--- config.mk ---
export PLATFORM = ihp-sg13g2
export DESIGN_NAME = reg_writeback_flat
export DESIGN_NICKNAME = d
export VERILOG_FILES = /design/src/rtl/mips_defs.sv /design/src/rtl/reg_writeback_if.sv /design/src/rtl/wb_queue.sv /design/src/rtl/reg_writeback.sv /design/src/flat_wrapper.sv
export SDC_FILE = /design/constraint.sdc
export NUM_CORES = 1
export LEC_CHECK = 0
export ABC_AREA = 0
export CORE_ASPECT_RATIO = 0.6
export CORE_MARGIN = 24
export CORE_UTILIZATION = 29
export CTS_CLUSTER_DIAMETER = 120
export DETAILED_ROUTE_END_ITERATION = 12
export DONT_BUFFER_PORTS = 1
export GPL_TIMING_DRIVEN = 0
export SLEW_MARGIN = 20
export SYNTH_ARGS = -nofsm -noshare
export SYNTH_HDL_FRONTEND = slang
export SYNTH_HIERARCHICAL = 1
export SYNTH_SLANG_ARGS = --single-unit
export TNS_END_PERCENT = 30
--- constraint.sdc ---
create_clock -name CLK -period 1.51 [get_ports CLK]
set_input_delay 0.0755 -clock CLK [delete_from_list [all_inputs] [get_ports CLK]]
set_output_delay 0.0755 -clock CLK [all_outputs]
set_load 0.05 [all_outputs]
--- src/rtl/mips_defs.sv ---
`default_nettype none
// +--------------------------------------------------------------+
// | mips_defs: register-file widths and the write-back entry type |
// | Rev 1.0                                                       |
// +--------------------------------------------------------------+
package mips_defs;

  localparam int REG_ADDR_W = 5;
  localparam int REG_DATA_W = 32;
  localparam logic [REG_ADDR_W-1:0] ZERO_REG = 5'd0;

  typedef struct packed {
    logic [REG_ADDR_W-1:0] idx;
    logic [REG_DATA_W-1:0] data;
  } wb_entry_t;

  // Register $zero is hardwired, so it can never be a bypass source.
  function automatic logic reg_hit(input logic [REG_ADDR_W-1:0] entry_idx,
                                   input logic [REG_ADDR_W-1:0] read_idx);
    return (entry_idx == read_idx) && (read_idx != ZERO_REG);
  endfunction

endpackage
`default_nettype wire

--- src/rtl/reg_writeback_if.sv ---
`default_nettype none
// +--------------------------------------------------------------+
// | reg_writeback_if: ALU result, register-file write, bypass bus |
// | Rev 1.0                                                       |
// +--------------------------------------------------------------+
interface reg_writeback_if #(
  parameter int DEPTH  = 2,
  parameter int DATA_W = 32,
  parameter int ADDR_W = 5
);
  localparam int c_CNT_W = $clog2(DEPTH) + 1;

  logic              RES_VALID;
  logic              RES_READY;
  logic [ADDR_W-1:0] RES_REG;
  logic [DATA_W-1:0] RES_DATA;
  logic              WB_EN;
  logic              FLUSH;
  logic              RegWrite;
  logic [ADDR_W-1:0] WriteReg;
  logic [DATA_W-1:0] WriteData;
  logic [ADDR_W-1:0] ReadReg1;
  logic [ADDR_W-1:0] ReadReg2;
  logic              FWD_A_HIT;
  logic [DATA_W-1:0] FWD_A_DATA;
  logic              FWD_B_HIT;
  logic [DATA_W-1:0] FWD_B_DATA;
  logic [c_CNT_W-1:0] PENDING;

  modport master (
    output RES_VALID, RES_REG, RES_DATA, WB_EN, FLUSH, ReadReg1, ReadReg2,
    input  RES_READY, RegWrite, WriteReg, WriteData,
           FWD_A_HIT, FWD_A_DATA, FWD_B_HIT, FWD_B_DATA, PENDING
  );

  modport slave (
    input  RES_VALID, RES_REG, RES_DATA, WB_EN, FLUSH, ReadReg1, ReadReg2,
    output RES_READY, RegWrite, WriteReg, WriteData,
           FWD_A_HIT, FWD_A_DATA, FWD_B_HIT, FWD_B_DATA, PENDING
  );

endinterface
`default_nettype wire

--- src/rtl/wb_queue.sv ---
`default_nettype none
// +--------------------------------------------------------------+
// | wb_queue: sync FIFO of wb_entry_t with flush, slot visibility |
// | Rev 1.0                                                       |
// +--------------------------------------------------------------+
module wb_queue
  import mips_defs::*;
#(
  parameter int DEPTH = 2
) (
  input  wire logic                          CLK,
  input  wire logic                          RESET,
  input  wire logic                          i_push,
  input  wire logic                          i_pop,
  input  wire logic                          i_flush,
  input  wire wb_entry_t                     i_din,
  output wb_entry_t                          o_head,
  output logic [$clog2(DEPTH):0]             o_count,
  output wb_entry_t [DEPTH-1:0]              o_entries,
  output logic [DEPTH-1:0]                   o_valid,
  output logic [$clog2(DEPTH)-1:0]           o_wr_ptr
);

  localparam int c_PTR_W = $clog2(DEPTH);
  localparam int c_CNT_W = c_PTR_W + 1;

  wb_entry_t          r_mem [DEPTH];
  logic [c_PTR_W-1:0] r_wr_ptr;
  logic [c_PTR_W-1:0] r_rd_ptr;
  logic [c_CNT_W-1:0] r_count;
  logic [DEPTH-1:0]   r_valid;
  logic [DEPTH-1:0]   w_valid_nxt;
  logic               w_do_push;
  logic               w_do_pop;

  // A full queue refuses a push even when a pop frees a slot on the same edge.
  assign w_do_push = i_push && !i_flush && (r_count < c_CNT_W'(DEPTH));
  assign w_do_pop  = i_pop  && !i_flush && (r_count != '0);

  always_comb begin
    w_valid_nxt = r_valid;
    if (w_do_pop)  w_valid_nxt[r_rd_ptr] = 1'b0;
    if (w_do_push) w_valid_nxt[r_wr_ptr] = 1'b1;
  end

  always_ff @(posedge CLK or negedge RESET) begin
    if (!RESET) begin
      r_wr_ptr <= '0;
      r_rd_ptr <= '0;
      r_count  <= '0;
      r_valid  <= '0;
    end else if (i_flush) begin
      r_wr_ptr <= '0;
      r_rd_ptr <= '0;
      r_count  <= '0;
      r_valid  <= '0;
    end else begin
      if (w_do_push) r_wr_ptr <= r_wr_ptr + c_PTR_W'(1);
      if (w_do_pop)  r_rd_ptr <= r_rd_ptr + c_PTR_W'(1);
      if (w_do_push && !w_do_pop)      r_count <= r_count + c_CNT_W'(1);
      else if (!w_do_push && w_do_pop) r_count <= r_count - c_CNT_W'(1);
      r_valid <= w_valid_nxt;
    end
  end

  always_ff @(posedge CLK) begin
    if (w_do_push) r_mem[r_wr_ptr] <= i_din;
  end

  for (genvar i = 0; i < DEPTH; i++) begin : g_slot
    assign o_entries[i] = r_mem[i];
  end

  assign o_head   = r_mem[r_rd_ptr];
  assign o_count  = r_count;
  assign o_valid  = r_valid;
  assign o_wr_ptr = r_wr_ptr;

endmodule
`default_nettype wire

--- src/rtl/reg_writeback.sv ---
`default_nettype none
// +--------------------------------------------------------------+
// | reg_writeback: queues ALU results into the register file port |
// | and bypasses pending values to decode reads.  Rev 1.0          |
// +--------------------------------------------------------------+
module reg_writeback
  import mips_defs::*;
#(
  parameter int DEPTH  = 2,
  parameter int DATA_W = 32,
  parameter int ADDR_W = 5
) (
  input wire logic      CLK,
  input wire logic      RESET,
  reg_writeback_if.slave bus
);

  localparam int c_PTR_W = $clog2(DEPTH);
  localparam int c_CNT_W = c_PTR_W + 1;

  wb_entry_t              w_push_entry;
  wb_entry_t              w_head;
  wb_entry_t [DEPTH-1:0]  w_entries;
  logic [DEPTH-1:0]       w_valid;
  logic [c_PTR_W-1:0]     w_wr_ptr;
  logic [c_CNT_W-1:0]     w_count;
  logic                   w_accept;
  logic                   w_push;
  logic                   w_pop;
  logic [DATA_W:0]        w_fwd_a;
  logic [DATA_W:0]        w_fwd_b;

  logic                   r_reg_write;
  logic [ADDR_W-1:0]      r_write_reg;
  logic [DATA_W-1:0]      r_write_data;

  assign bus.RES_READY = RESET && (w_count < c_CNT_W'(DEPTH));
  assign w_accept      = bus.RES_VALID && bus.RES_READY;
  // Writes to $zero complete the handshake but are dropped here.
  assign w_push        = w_accept && (bus.RES_REG != ZERO_REG);
  assign w_pop         = bus.WB_EN && (w_count != '0) && !bus.FLUSH;
  assign w_push_entry  = '{idx: bus.RES_REG, data: bus.RES_DATA};

  wb_queue #(
    .DEPTH (DEPTH)
  ) u_queue (
    .CLK       (CLK),
    .RESET     (RESET),
    .i_push    (w_push),
    .i_pop     (w_pop),
    .i_flush   (bus.FLUSH),
    .i_din     (w_push_entry),
    .o_head    (w_head),
    .o_count   (w_count),
    .o_entries (w_entries),
    .o_valid   (w_valid),
    .o_wr_ptr  (w_wr_ptr)
  );

  always_ff @(posedge CLK or negedge RESET) begin
    if (!RESET) begin
      r_reg_write  <= 1'b0;
      r_write_reg  <= '0;
      r_write_data <= '0;
    end else begin
      r_reg_write <= w_pop;
      if (w_pop) begin
        r_write_reg  <= w_head.idx;
        r_write_data <= w_head.data;
      end
    end
  end

  // Later assignments override earlier ones, so the scan runs lowest priority
  // first: output register, then queue slots from oldest to youngest.
  function automatic logic [DATA_W:0] bypass(input logic [ADDR_W-1:0] rd_idx);
    logic               hit;
    logic [DATA_W-1:0]  data;
    logic [c_PTR_W-1:0] slot;
    hit  = 1'b0;
    data = '0;
    if (r_reg_write && reg_hit(r_write_reg, rd_idx)) begin
      hit  = 1'b1;
      data = r_write_data;
    end
    for (int k = DEPTH; k >= 1; k--) begin
      slot = w_wr_ptr - c_PTR_W'(k);
      if (w_valid[slot] && reg_hit(w_entries[slot].idx, rd_idx)) begin
        hit  = 1'b1;
        data = w_entries[slot].data;
      end
    end
    return {hit, data};
  endfunction

  always_comb begin
    w_fwd_a = '0;
    w_fwd_b = '0;
    w_fwd_a = bypass(bus.ReadReg1);
    w_fwd_b = bypass(bus.ReadReg2);
  end

  assign bus.FWD_A_HIT  = w_fwd_a[DATA_W];
  assign bus.FWD_A_DATA = w_fwd_a[DATA_W-1:0];
  assign bus.FWD_B_HIT  = w_fwd_b[DATA_W];
  assign bus.FWD_B_DATA = w_fwd_b[DATA_W-1:0];
  assign bus.RegWrite   = r_reg_write;
  assign bus.WriteReg   = r_write_reg;
  assign bus.WriteData  = r_write_data;
  assign bus.PENDING    = w_count;

endmodule
`default_nettype wire

--- src/flat_wrapper.sv ---
// flat-port wrapper written by rule: the top's interface ports become plain ports
module reg_writeback_flat import mips_defs::*;
#(
  parameter int DEPTH  = 2,
  parameter int DATA_W = 32,
  parameter int ADDR_W = 5
)
  (CLK, RESET, bus_RES_VALID, bus_RES_REG, bus_RES_DATA, bus_WB_EN, bus_FLUSH, bus_ReadReg1, bus_ReadReg2, bus_RES_READY, bus_RegWrite, bus_WriteReg, bus_WriteData, bus_FWD_A_HIT, bus_FWD_A_DATA, bus_FWD_B_HIT, bus_FWD_B_DATA, bus_PENDING);
  reg_writeback_if #(.DEPTH(DEPTH), .DATA_W(DATA_W), .ADDR_W(ADDR_W)) bus_i ();
  input wire logic CLK;
  input wire logic RESET;
  input wire logic [$bits(bus_i.RES_VALID)-1:0] bus_RES_VALID;
  input wire logic [$bits(bus_i.RES_REG)-1:0] bus_RES_REG;
  input wire logic [$bits(bus_i.RES_DATA)-1:0] bus_RES_DATA;
  input wire logic [$bits(bus_i.WB_EN)-1:0] bus_WB_EN;
  input wire logic [$bits(bus_i.FLUSH)-1:0] bus_FLUSH;
  input wire logic [$bits(bus_i.ReadReg1)-1:0] bus_ReadReg1;
  input wire logic [$bits(bus_i.ReadReg2)-1:0] bus_ReadReg2;
  output wire logic [$bits(bus_i.RES_READY)-1:0] bus_RES_READY;
  output wire logic [$bits(bus_i.RegWrite)-1:0] bus_RegWrite;
  output wire logic [$bits(bus_i.WriteReg)-1:0] bus_WriteReg;
  output wire logic [$bits(bus_i.WriteData)-1:0] bus_WriteData;
  output wire logic [$bits(bus_i.FWD_A_HIT)-1:0] bus_FWD_A_HIT;
  output wire logic [$bits(bus_i.FWD_A_DATA)-1:0] bus_FWD_A_DATA;
  output wire logic [$bits(bus_i.FWD_B_HIT)-1:0] bus_FWD_B_HIT;
  output wire logic [$bits(bus_i.FWD_B_DATA)-1:0] bus_FWD_B_DATA;
  output wire logic [$bits(bus_i.PENDING)-1:0] bus_PENDING;
  assign bus_i.RES_VALID = bus_RES_VALID;
  assign bus_i.RES_REG = bus_RES_REG;
  assign bus_i.RES_DATA = bus_RES_DATA;
  assign bus_i.WB_EN = bus_WB_EN;
  assign bus_i.FLUSH = bus_FLUSH;
  assign bus_i.ReadReg1 = bus_ReadReg1;
  assign bus_i.ReadReg2 = bus_ReadReg2;
  assign bus_RES_READY = bus_i.RES_READY;
  assign bus_RegWrite = bus_i.RegWrite;
  assign bus_WriteReg = bus_i.WriteReg;
  assign bus_WriteData = bus_i.WriteData;
  assign bus_FWD_A_HIT = bus_i.FWD_A_HIT;
  assign bus_FWD_A_DATA = bus_i.FWD_A_DATA;
  assign bus_FWD_B_HIT = bus_i.FWD_B_HIT;
  assign bus_FWD_B_DATA = bus_i.FWD_B_DATA;
  assign bus_PENDING = bus_i.PENDING;
  reg_writeback #(.DEPTH(DEPTH), .DATA_W(DATA_W), .ADDR_W(ADDR_W)) u_core (.CLK(CLK), .RESET(RESET), .bus(bus_i));
endmodule
==> results of run 1 <==
## worst max path at each step
stage,cells past startpoint,from,to
2_1_floorplan,8,u_core/u_queue/o_wr_ptr,bus_FWD_A_DATA[15]
3_3_place_gp,6,u_core/bus.WriteReg[4],bus_FWD_B_DATA[30]
3_5_place_dp,10,u_core/u_queue/o_wr_ptr,bus_FWD_A_DATA[9]
4_1_cts,10,u_core/u_queue/o_wr_ptr,bus_FWD_A_HIT
5_1_grt,11,u_core/u_queue/o_wr_ptr,bus_FWD_B_DATA[9]
6_report,9,u_core/u_queue/o_wr_ptr,bus_FWD_A_DATA[13]
## layer usage
metal / GRT usage [%] / wire (um) / up-vias
Metal1: - / - / 4190
Metal2: 19.51 / 24720 / 4434
Metal5: 0.6951 / 1705 / -
Metal3: 17.84 / 30280 / 703
Metal4: 0.4828 / 4107 / 75
## report_power, final
group	internal, uW	switching (uW)	total [uW]
Sequential	5730	1830	7560
Clock	4720	1580	6300
Combinational	2150	2010	4160
Total	12600	5420	18000
## cells in the mapped netlist
library cell	count	area (um2)
mux2_1	160	2903
a22oi_1	131	1421
dfrbpq_1	118	5781
nor2b_1	72	653.2
o21ai_1	72	653.2
buf_1	70	508.0
a21oi_1	67	607.8
and3_1	65	825.6
nor4_1	37	402.8
nor3_1	35	317.5
buf_2	33	299.4
xor2_1	19	275.8
xnor2_1	10	145.2
buf_8	9	212.3
inv_1	7	38.10
nand2b_1	6	54.43
nor2_1	5	36.29
and2_1	4	36.29
nand2_1	3	21.77
nor4_2	3	65.32
or2_1	3	27.22
a221oi_1	2	29.03
buf_16	2	90.72
nor3_2	2	32.66
or4_1	2	29.03
and4_1	1	14.52
nand2b_2	1	14.52
nand4_1	1	10.89
or3_1	1	12.70
tiehi	1	7.258
## cell usage in the layout, fill, tap and decap left out, drive strengths merged
cell type / count
a21oi: 67
a221oi: 2
a22oi: 131
and2: 4
and3: 65
and4: 1
buf: 315
dfrbpq: 118
dlygate4sd3: 39
inv: 17
mux2: 160
nand2: 3
nand2b: 7
nand4: 1
nor2: 5
nor2b: 72
nor3: 37
nor4: 40
o21ai: 72
or2: 3
or3: 1
or4: 2
tiehi: 74
xnor2: 10
xor2: 19
## flip-flops by register name, summed over array words and instances, names as in the netlist
name                     flops
u_core/u_queue/r_rd_ptr      1
u_core/u_queue/o_wr_ptr      1
u_core/u_queue/o_valid       2
u_core/bus.WriteData        32
u_core/u_queue/o_count       2
u_core/u_queue/r_mem        74
u_core/bus.WriteReg          5
u_core/bus.RegWrite          1
## critical path, cell delays in order (launching register included)
cell and delay [ps]:
dfrbpq_2 200, buf_16 90, mux2_1 180, xnor2_1 200, buf_2 150, buf_1 120, buf_4 130, nor4_2 140
a22oi_1 120, a22oi_1 480
## logic make-up after synthesis
family                    after synthesis  share of synthesized area, %
and+or+nand+nor                       241                         16.45
buffers and inverters                 121                         7.397
AOI/OAI and AO/OA                     272                         17.46
DFF                                   118                         37.23
other                                   1                       0.04674
muxes                                 160                         18.70
xor gates and xnor gates               29                         2.711
## per-stage QoR
stage | TNS, ps | setup WS, ps | hold slack, ps | instance area [um2]
finish | -48400 | -689.0 | 56.00 | 22670
global route | -61560 | -786.3 | 29.15 | 22670
CTS | -54690 | -703.6 | 33.18 | 22120
detailed placement | -107420 | -983.1 | 134.6 | 16760
global placement | -52130 | -608.8 | 133.4 | 16070
floorplan | -3447 | -94.11 | 128.2 | 16070
## timing repair
item,in CTS,in global routing
endpoints found under the setup margin,168,155
setup buffers,42,7
resized for setup,294,54
pin swaps,114,81
endpoints found under the hold margin,124,0
hold buffers,39,0
## area by class of cell
cell class                 count  share of cell area (%)
buffer                       112                   7.964
clock buffer                  50                   9.837
clock inverter                10                  0.2401
inverter                       7                  0.1681
multi-input combinational    702                   39.36
sequential                   118                   25.57
tie                           74                   2.369
timing repair buffer         192                   14.49
==> impl_metrics.yaml, run 1 <==
cts:
  h-tree-depth: 5
  path_clk_slew_ps: 20
  clock_path_buffers: 3
  clkSinkCount: 118
  cts_tree: "done"
  cts-root-buf: "buf_16"
  cts_made_buffers: 49
  clock_latency_ps: 290
worst_setup_path:
  ff2ff_path_depth: 9
  r2r-start: "u_core/u_queue/o_count[1]"
  crit_path_end_kind: "output port"
  cp-start-kind: "flip-flop"
  arrival_ps: 2120
  reg2reg_slack_ps: -190
  path_class: "flip-flop to output port"
  required_ps: 1430
  cp_max_fo: 8
  r2r-end: "u_core/u_queue/r_mem[0][29]"
timing:
  grt_setup_unrepaired: "true"
  worst_pin_slew_ps: 672.6
  skew_ps: 4.646
  max_freq_mhz: 454.8
  finalCriticalPeriod_ps: 2199
  min_period_over_period_pct: 145.6
  drv_fanout: 1
  hold_violations: 0
  setup-violations-final: 130
  maxSlewHeadroom_pct: 73.18
  maxSlewViolCount: 0
  setup_slack_ps: -689.0
route:
  wl_per_cell_um: 48.07
  drtIter0Drc: 901
  drc: 0
  wl_um: 60810
  num_vias: 9402
  antenna_left: 0
  via_per_inst: 7.432
  firstDrtPassIters: 5
yosys:
  ys_warn_count: 5
  syn_area_um2: 15530
  synth.distinct_cells: 30
  ys_seq_area_share_pct: 37.23
  syn_area_per_cell_um2: 16.49
  syn_inst: 942
  ys_seq_elements: 118
placement:
  hpwl_um: 45550
  place.gp.congestion: 0.5923
  portBuffers: 0
  placedCellCount: 1110
global_route:
  grt-ovfl-total: 0
  grt_usage_pct: 9.617
  grt_max_degree: 45
  grt_pass1_vias: 9154
  antenna_found_initial: 0
  grt_pass1_wl_um: 82190
layout:
  area.sequential_um2: 5797
  multi_input_area_um2: 8923
  num_antenna_cells: 0
  fin_util_pct: 43.67
  nNetsFinal: 1308
  fillers: 2982
  area_growth_pct: 45.96
  drive_gt1_share_pct: 21.82
  stdcell_count: 1265
floorplan:
  die-area_um2: 78810
  io_pins: 159
  chipWidth_um: 346.8
  num_rows: 46
  taps: 0
  core_um2: 51910
  fp.dieH_um: 227.3
  start_util_pct: 29.92
hold_path:
  whs_path_depth: 3
  holdPathEnd: "u_core/u_queue/r_mem[1][36]"
  hp-class: "input pin to flip-flop"
  hold_start: "bus_FLUSH"
outcome:
  status: "finished with violations"
  violations: "fanout limit, setup timing"
power:
  power.total_uw: 18020
  p_leak_uw: 2.064
  vdd_drop_max_v: 0.01700
  power_density_nw_per_um2: 795.1
run:
  cap_violations: 0
(Power assumes the default switching activity.)
==> run 2, diff against run 1 <==
- SETUP_SLACK_MARGIN: not set -> 0.02
==> run 2 against run 1 <==
Net effect:
- the run still ends with fanout limit, setup timing unresolved
- first-iteration DRC count up 15%
- die area unchanged
- register-to-register slack about the same
- setup slack worse by 45 ps
- via count down 0.57%
- critical endpoint is now bus_FWD_B_DATA[0]
==> impl_metrics.yaml, run 2 (synthesized netlist as in run 1, its figures left out) <==
outcome:
  status: "finished with violations"
  violations: "fanout limit, setup timing"
timing:
  grt_setup_unrepaired: "true"
  max_freq_mhz: 445.6
  setup_slack_ps: -734.0
  worst_pin_slew_ps: 739.0
  whs_ps: 59.80
  maxSlewHeadroom_pct: 70.53
  hold_violations: 0
  min_period_over_period_pct: 148.6
  finalCriticalPeriod_ps: 2244
  skew_ps: 3.894
  setup-violations-final: 130
  maxSlewViolCount: 0
  drv_fanout: 1
layout:
  fillers: 2970
  final_cell_mix: "mux2_1 (157), a22oi_1 (131), dfrbpq_1 (109)"
  multi_input_area_um2: 8898
  largest_reg_flops: 74
  area.sequential_um2: 5797
  stdcell_count: 1265
  area_growth_pct: 46.69
  final_common_cell: "mux2_1"
  num_antenna_cells: 0
  drive_gt1_share_pct: 21.90
  max_flop_register: "u_core/u_queue/r_mem"
  nNetsFinal: 1308
  fin_util_pct: 43.89
route:
  wl_metal4_um: 4107
  drc: 0
  wl_per_cell_um: 47.92
  metal3_length_um: 30530
  drtIter0Drc: 1040
  firstDrtPassIters: 5
  wl_um: 60620
  via_per_inst: 7.390
  antenna_left: 0
  num_vias: 9348
  drt-metal2-wl_um: 24710
floorplan:
  io_pins: 159
  die-area_um2: 78810
  start_util_pct: 29.92
  chipWidth_um: 346.8
  fp.dieH_um: 227.3
  num_rows: 46
  taps: 0
  core_um2: 51910
worst_setup_path:
  reg2reg_slack_ps: -200
  ff2ff_path_depth: 9
  arrival_ps: 2170
  required_ps: 1430
  critPathBufInv: 6
  crit_chain: "buf_16, buf_16, buf_16, mux2_2, xnor2_1, and4_2, buf_8, buf_2, buf_8, a22oi_1, a22oi_1"
  cp_top_family: "compound AO/OA/AOI/OAI gates"
  path_depth: 11
  cp-start-kind: "flip-flop"
  max_stage_delay_ps: 560
  slowest_stage: "a22oi_1"
  crit_path_end_kind: "output port"
  path_class: "flip-flop to output port"
  cp_max_fo: 8
  path_common_cell: "buf_16"
cts:
  clkSinkCount: 118
  clock_latency_ps: 290
  cts-root-buf: "buf_16"
  cts_tree: "done"
  clock_path_buffers: 3
  cts_made_buffers: 49
  path_clk_slew_ps: 20
  h-tree-depth: 5
run:
  cap_violations: 0
power:
  p_leak_uw: 2.063
  power_density_nw_per_um2: 790.6
  vdd_drop_max_v: 0.01699
global_route:
  grt_pass1_vias: 9139
  grt_max_degree: 45
  grt_usage_pct: 9.634
  antenna_found_initial: 0
  grt-ovfl-total: 0
  grt_pass1_wl_um: 82270
placement:
  placedCellCount: 1110
  portBuffers: 0
  place.gp.congestion: 0.5923
  pre_cts_slack_ps: -983.1
  hpwl_um: 45550
hold_path:
  whs_path_depth: 3
  hp-class: "input pin to flip-flop"
## run 2: power breakdown
group | internal, uW | total [uW] | switching, uW
registers | 5730 | 7560 | 1830
clock network | 4720 | 6300 | 1580
logic | 2160 | 4150 | 2000
total | 12600 | 18000 | 5400
## run 2: final timing paths
| check | startpoint | end |
|---|---|---|
| max reg2reg | u_core/u_queue/o_count[1] | u_core/u_queue/r_mem[0][29] |
| max | u_core/u_queue/o_wr_ptr | bus_FWD_B_DATA[0] |
| min in group asynchronous | RESET | u_core/bus.WriteData[23] |
| max in group asynchronous | RESET | u_core/bus.WriteData[4] |
| min reg2reg | u_core/u_queue/r_mem[1][23] | u_core/u_queue/r_mem[1][23] |
| min | bus_FLUSH | u_core/u_queue/r_mem[1][36] |
## run 2: what timing repair did
| action | in CTS | in global routing |
|---|---|---|
| pin swaps | 114 | 78 |
| setup endpoints to repair | 171 | 154 |
| resized for setup | 298 | 63 |
| cloned | 0 | 0 |
| hold buffers | 39 | 0 |
| endpoints found under the hold margin | 124 | 0 |
| setup buffers | 43 | 6 |
## run 2: stage by stage
step	power [uW]	setup TNS [ps]	cell area, um2
after floorplan	9180	-3447	16070
after global placement	10200	-52130	16070
after detailed placement	10470	-107420	16760
after CTS	17610	-54710	22190
after global routing	18520	-61510	22780
final	18010	-49000	22780
## run 2: cell type report
| type | instances | area share, % |
|---|---|---|
| clock inverters | 10 | 0.2389 |
| flip-flops and latches | 118 | 25.44 |
| multi-input cells | 702 | 39.05 |
| tie cells | 74 | 2.357 |
| plain buffers | 112 | 8.107 |
| inverters | 7 | 0.1672 |
| repair buffers | 192 | 14.84 |
| clock buffers | 50 | 9.787 |
## run 2: worst min-delay path, stage by stage
cell and delay (ps):
nor3_2 40, buf_8 90, mux2_1 90
## run 2: layer usage
layer,up-vias,GRT usage (%),part of all wire (%)
Metal3,693,18.06,50
Metal1,4185,-,-
Metal2,4403,19.67,41
Metal4,67,0.4557,6.8
Metal5,-,0.4291,2.1
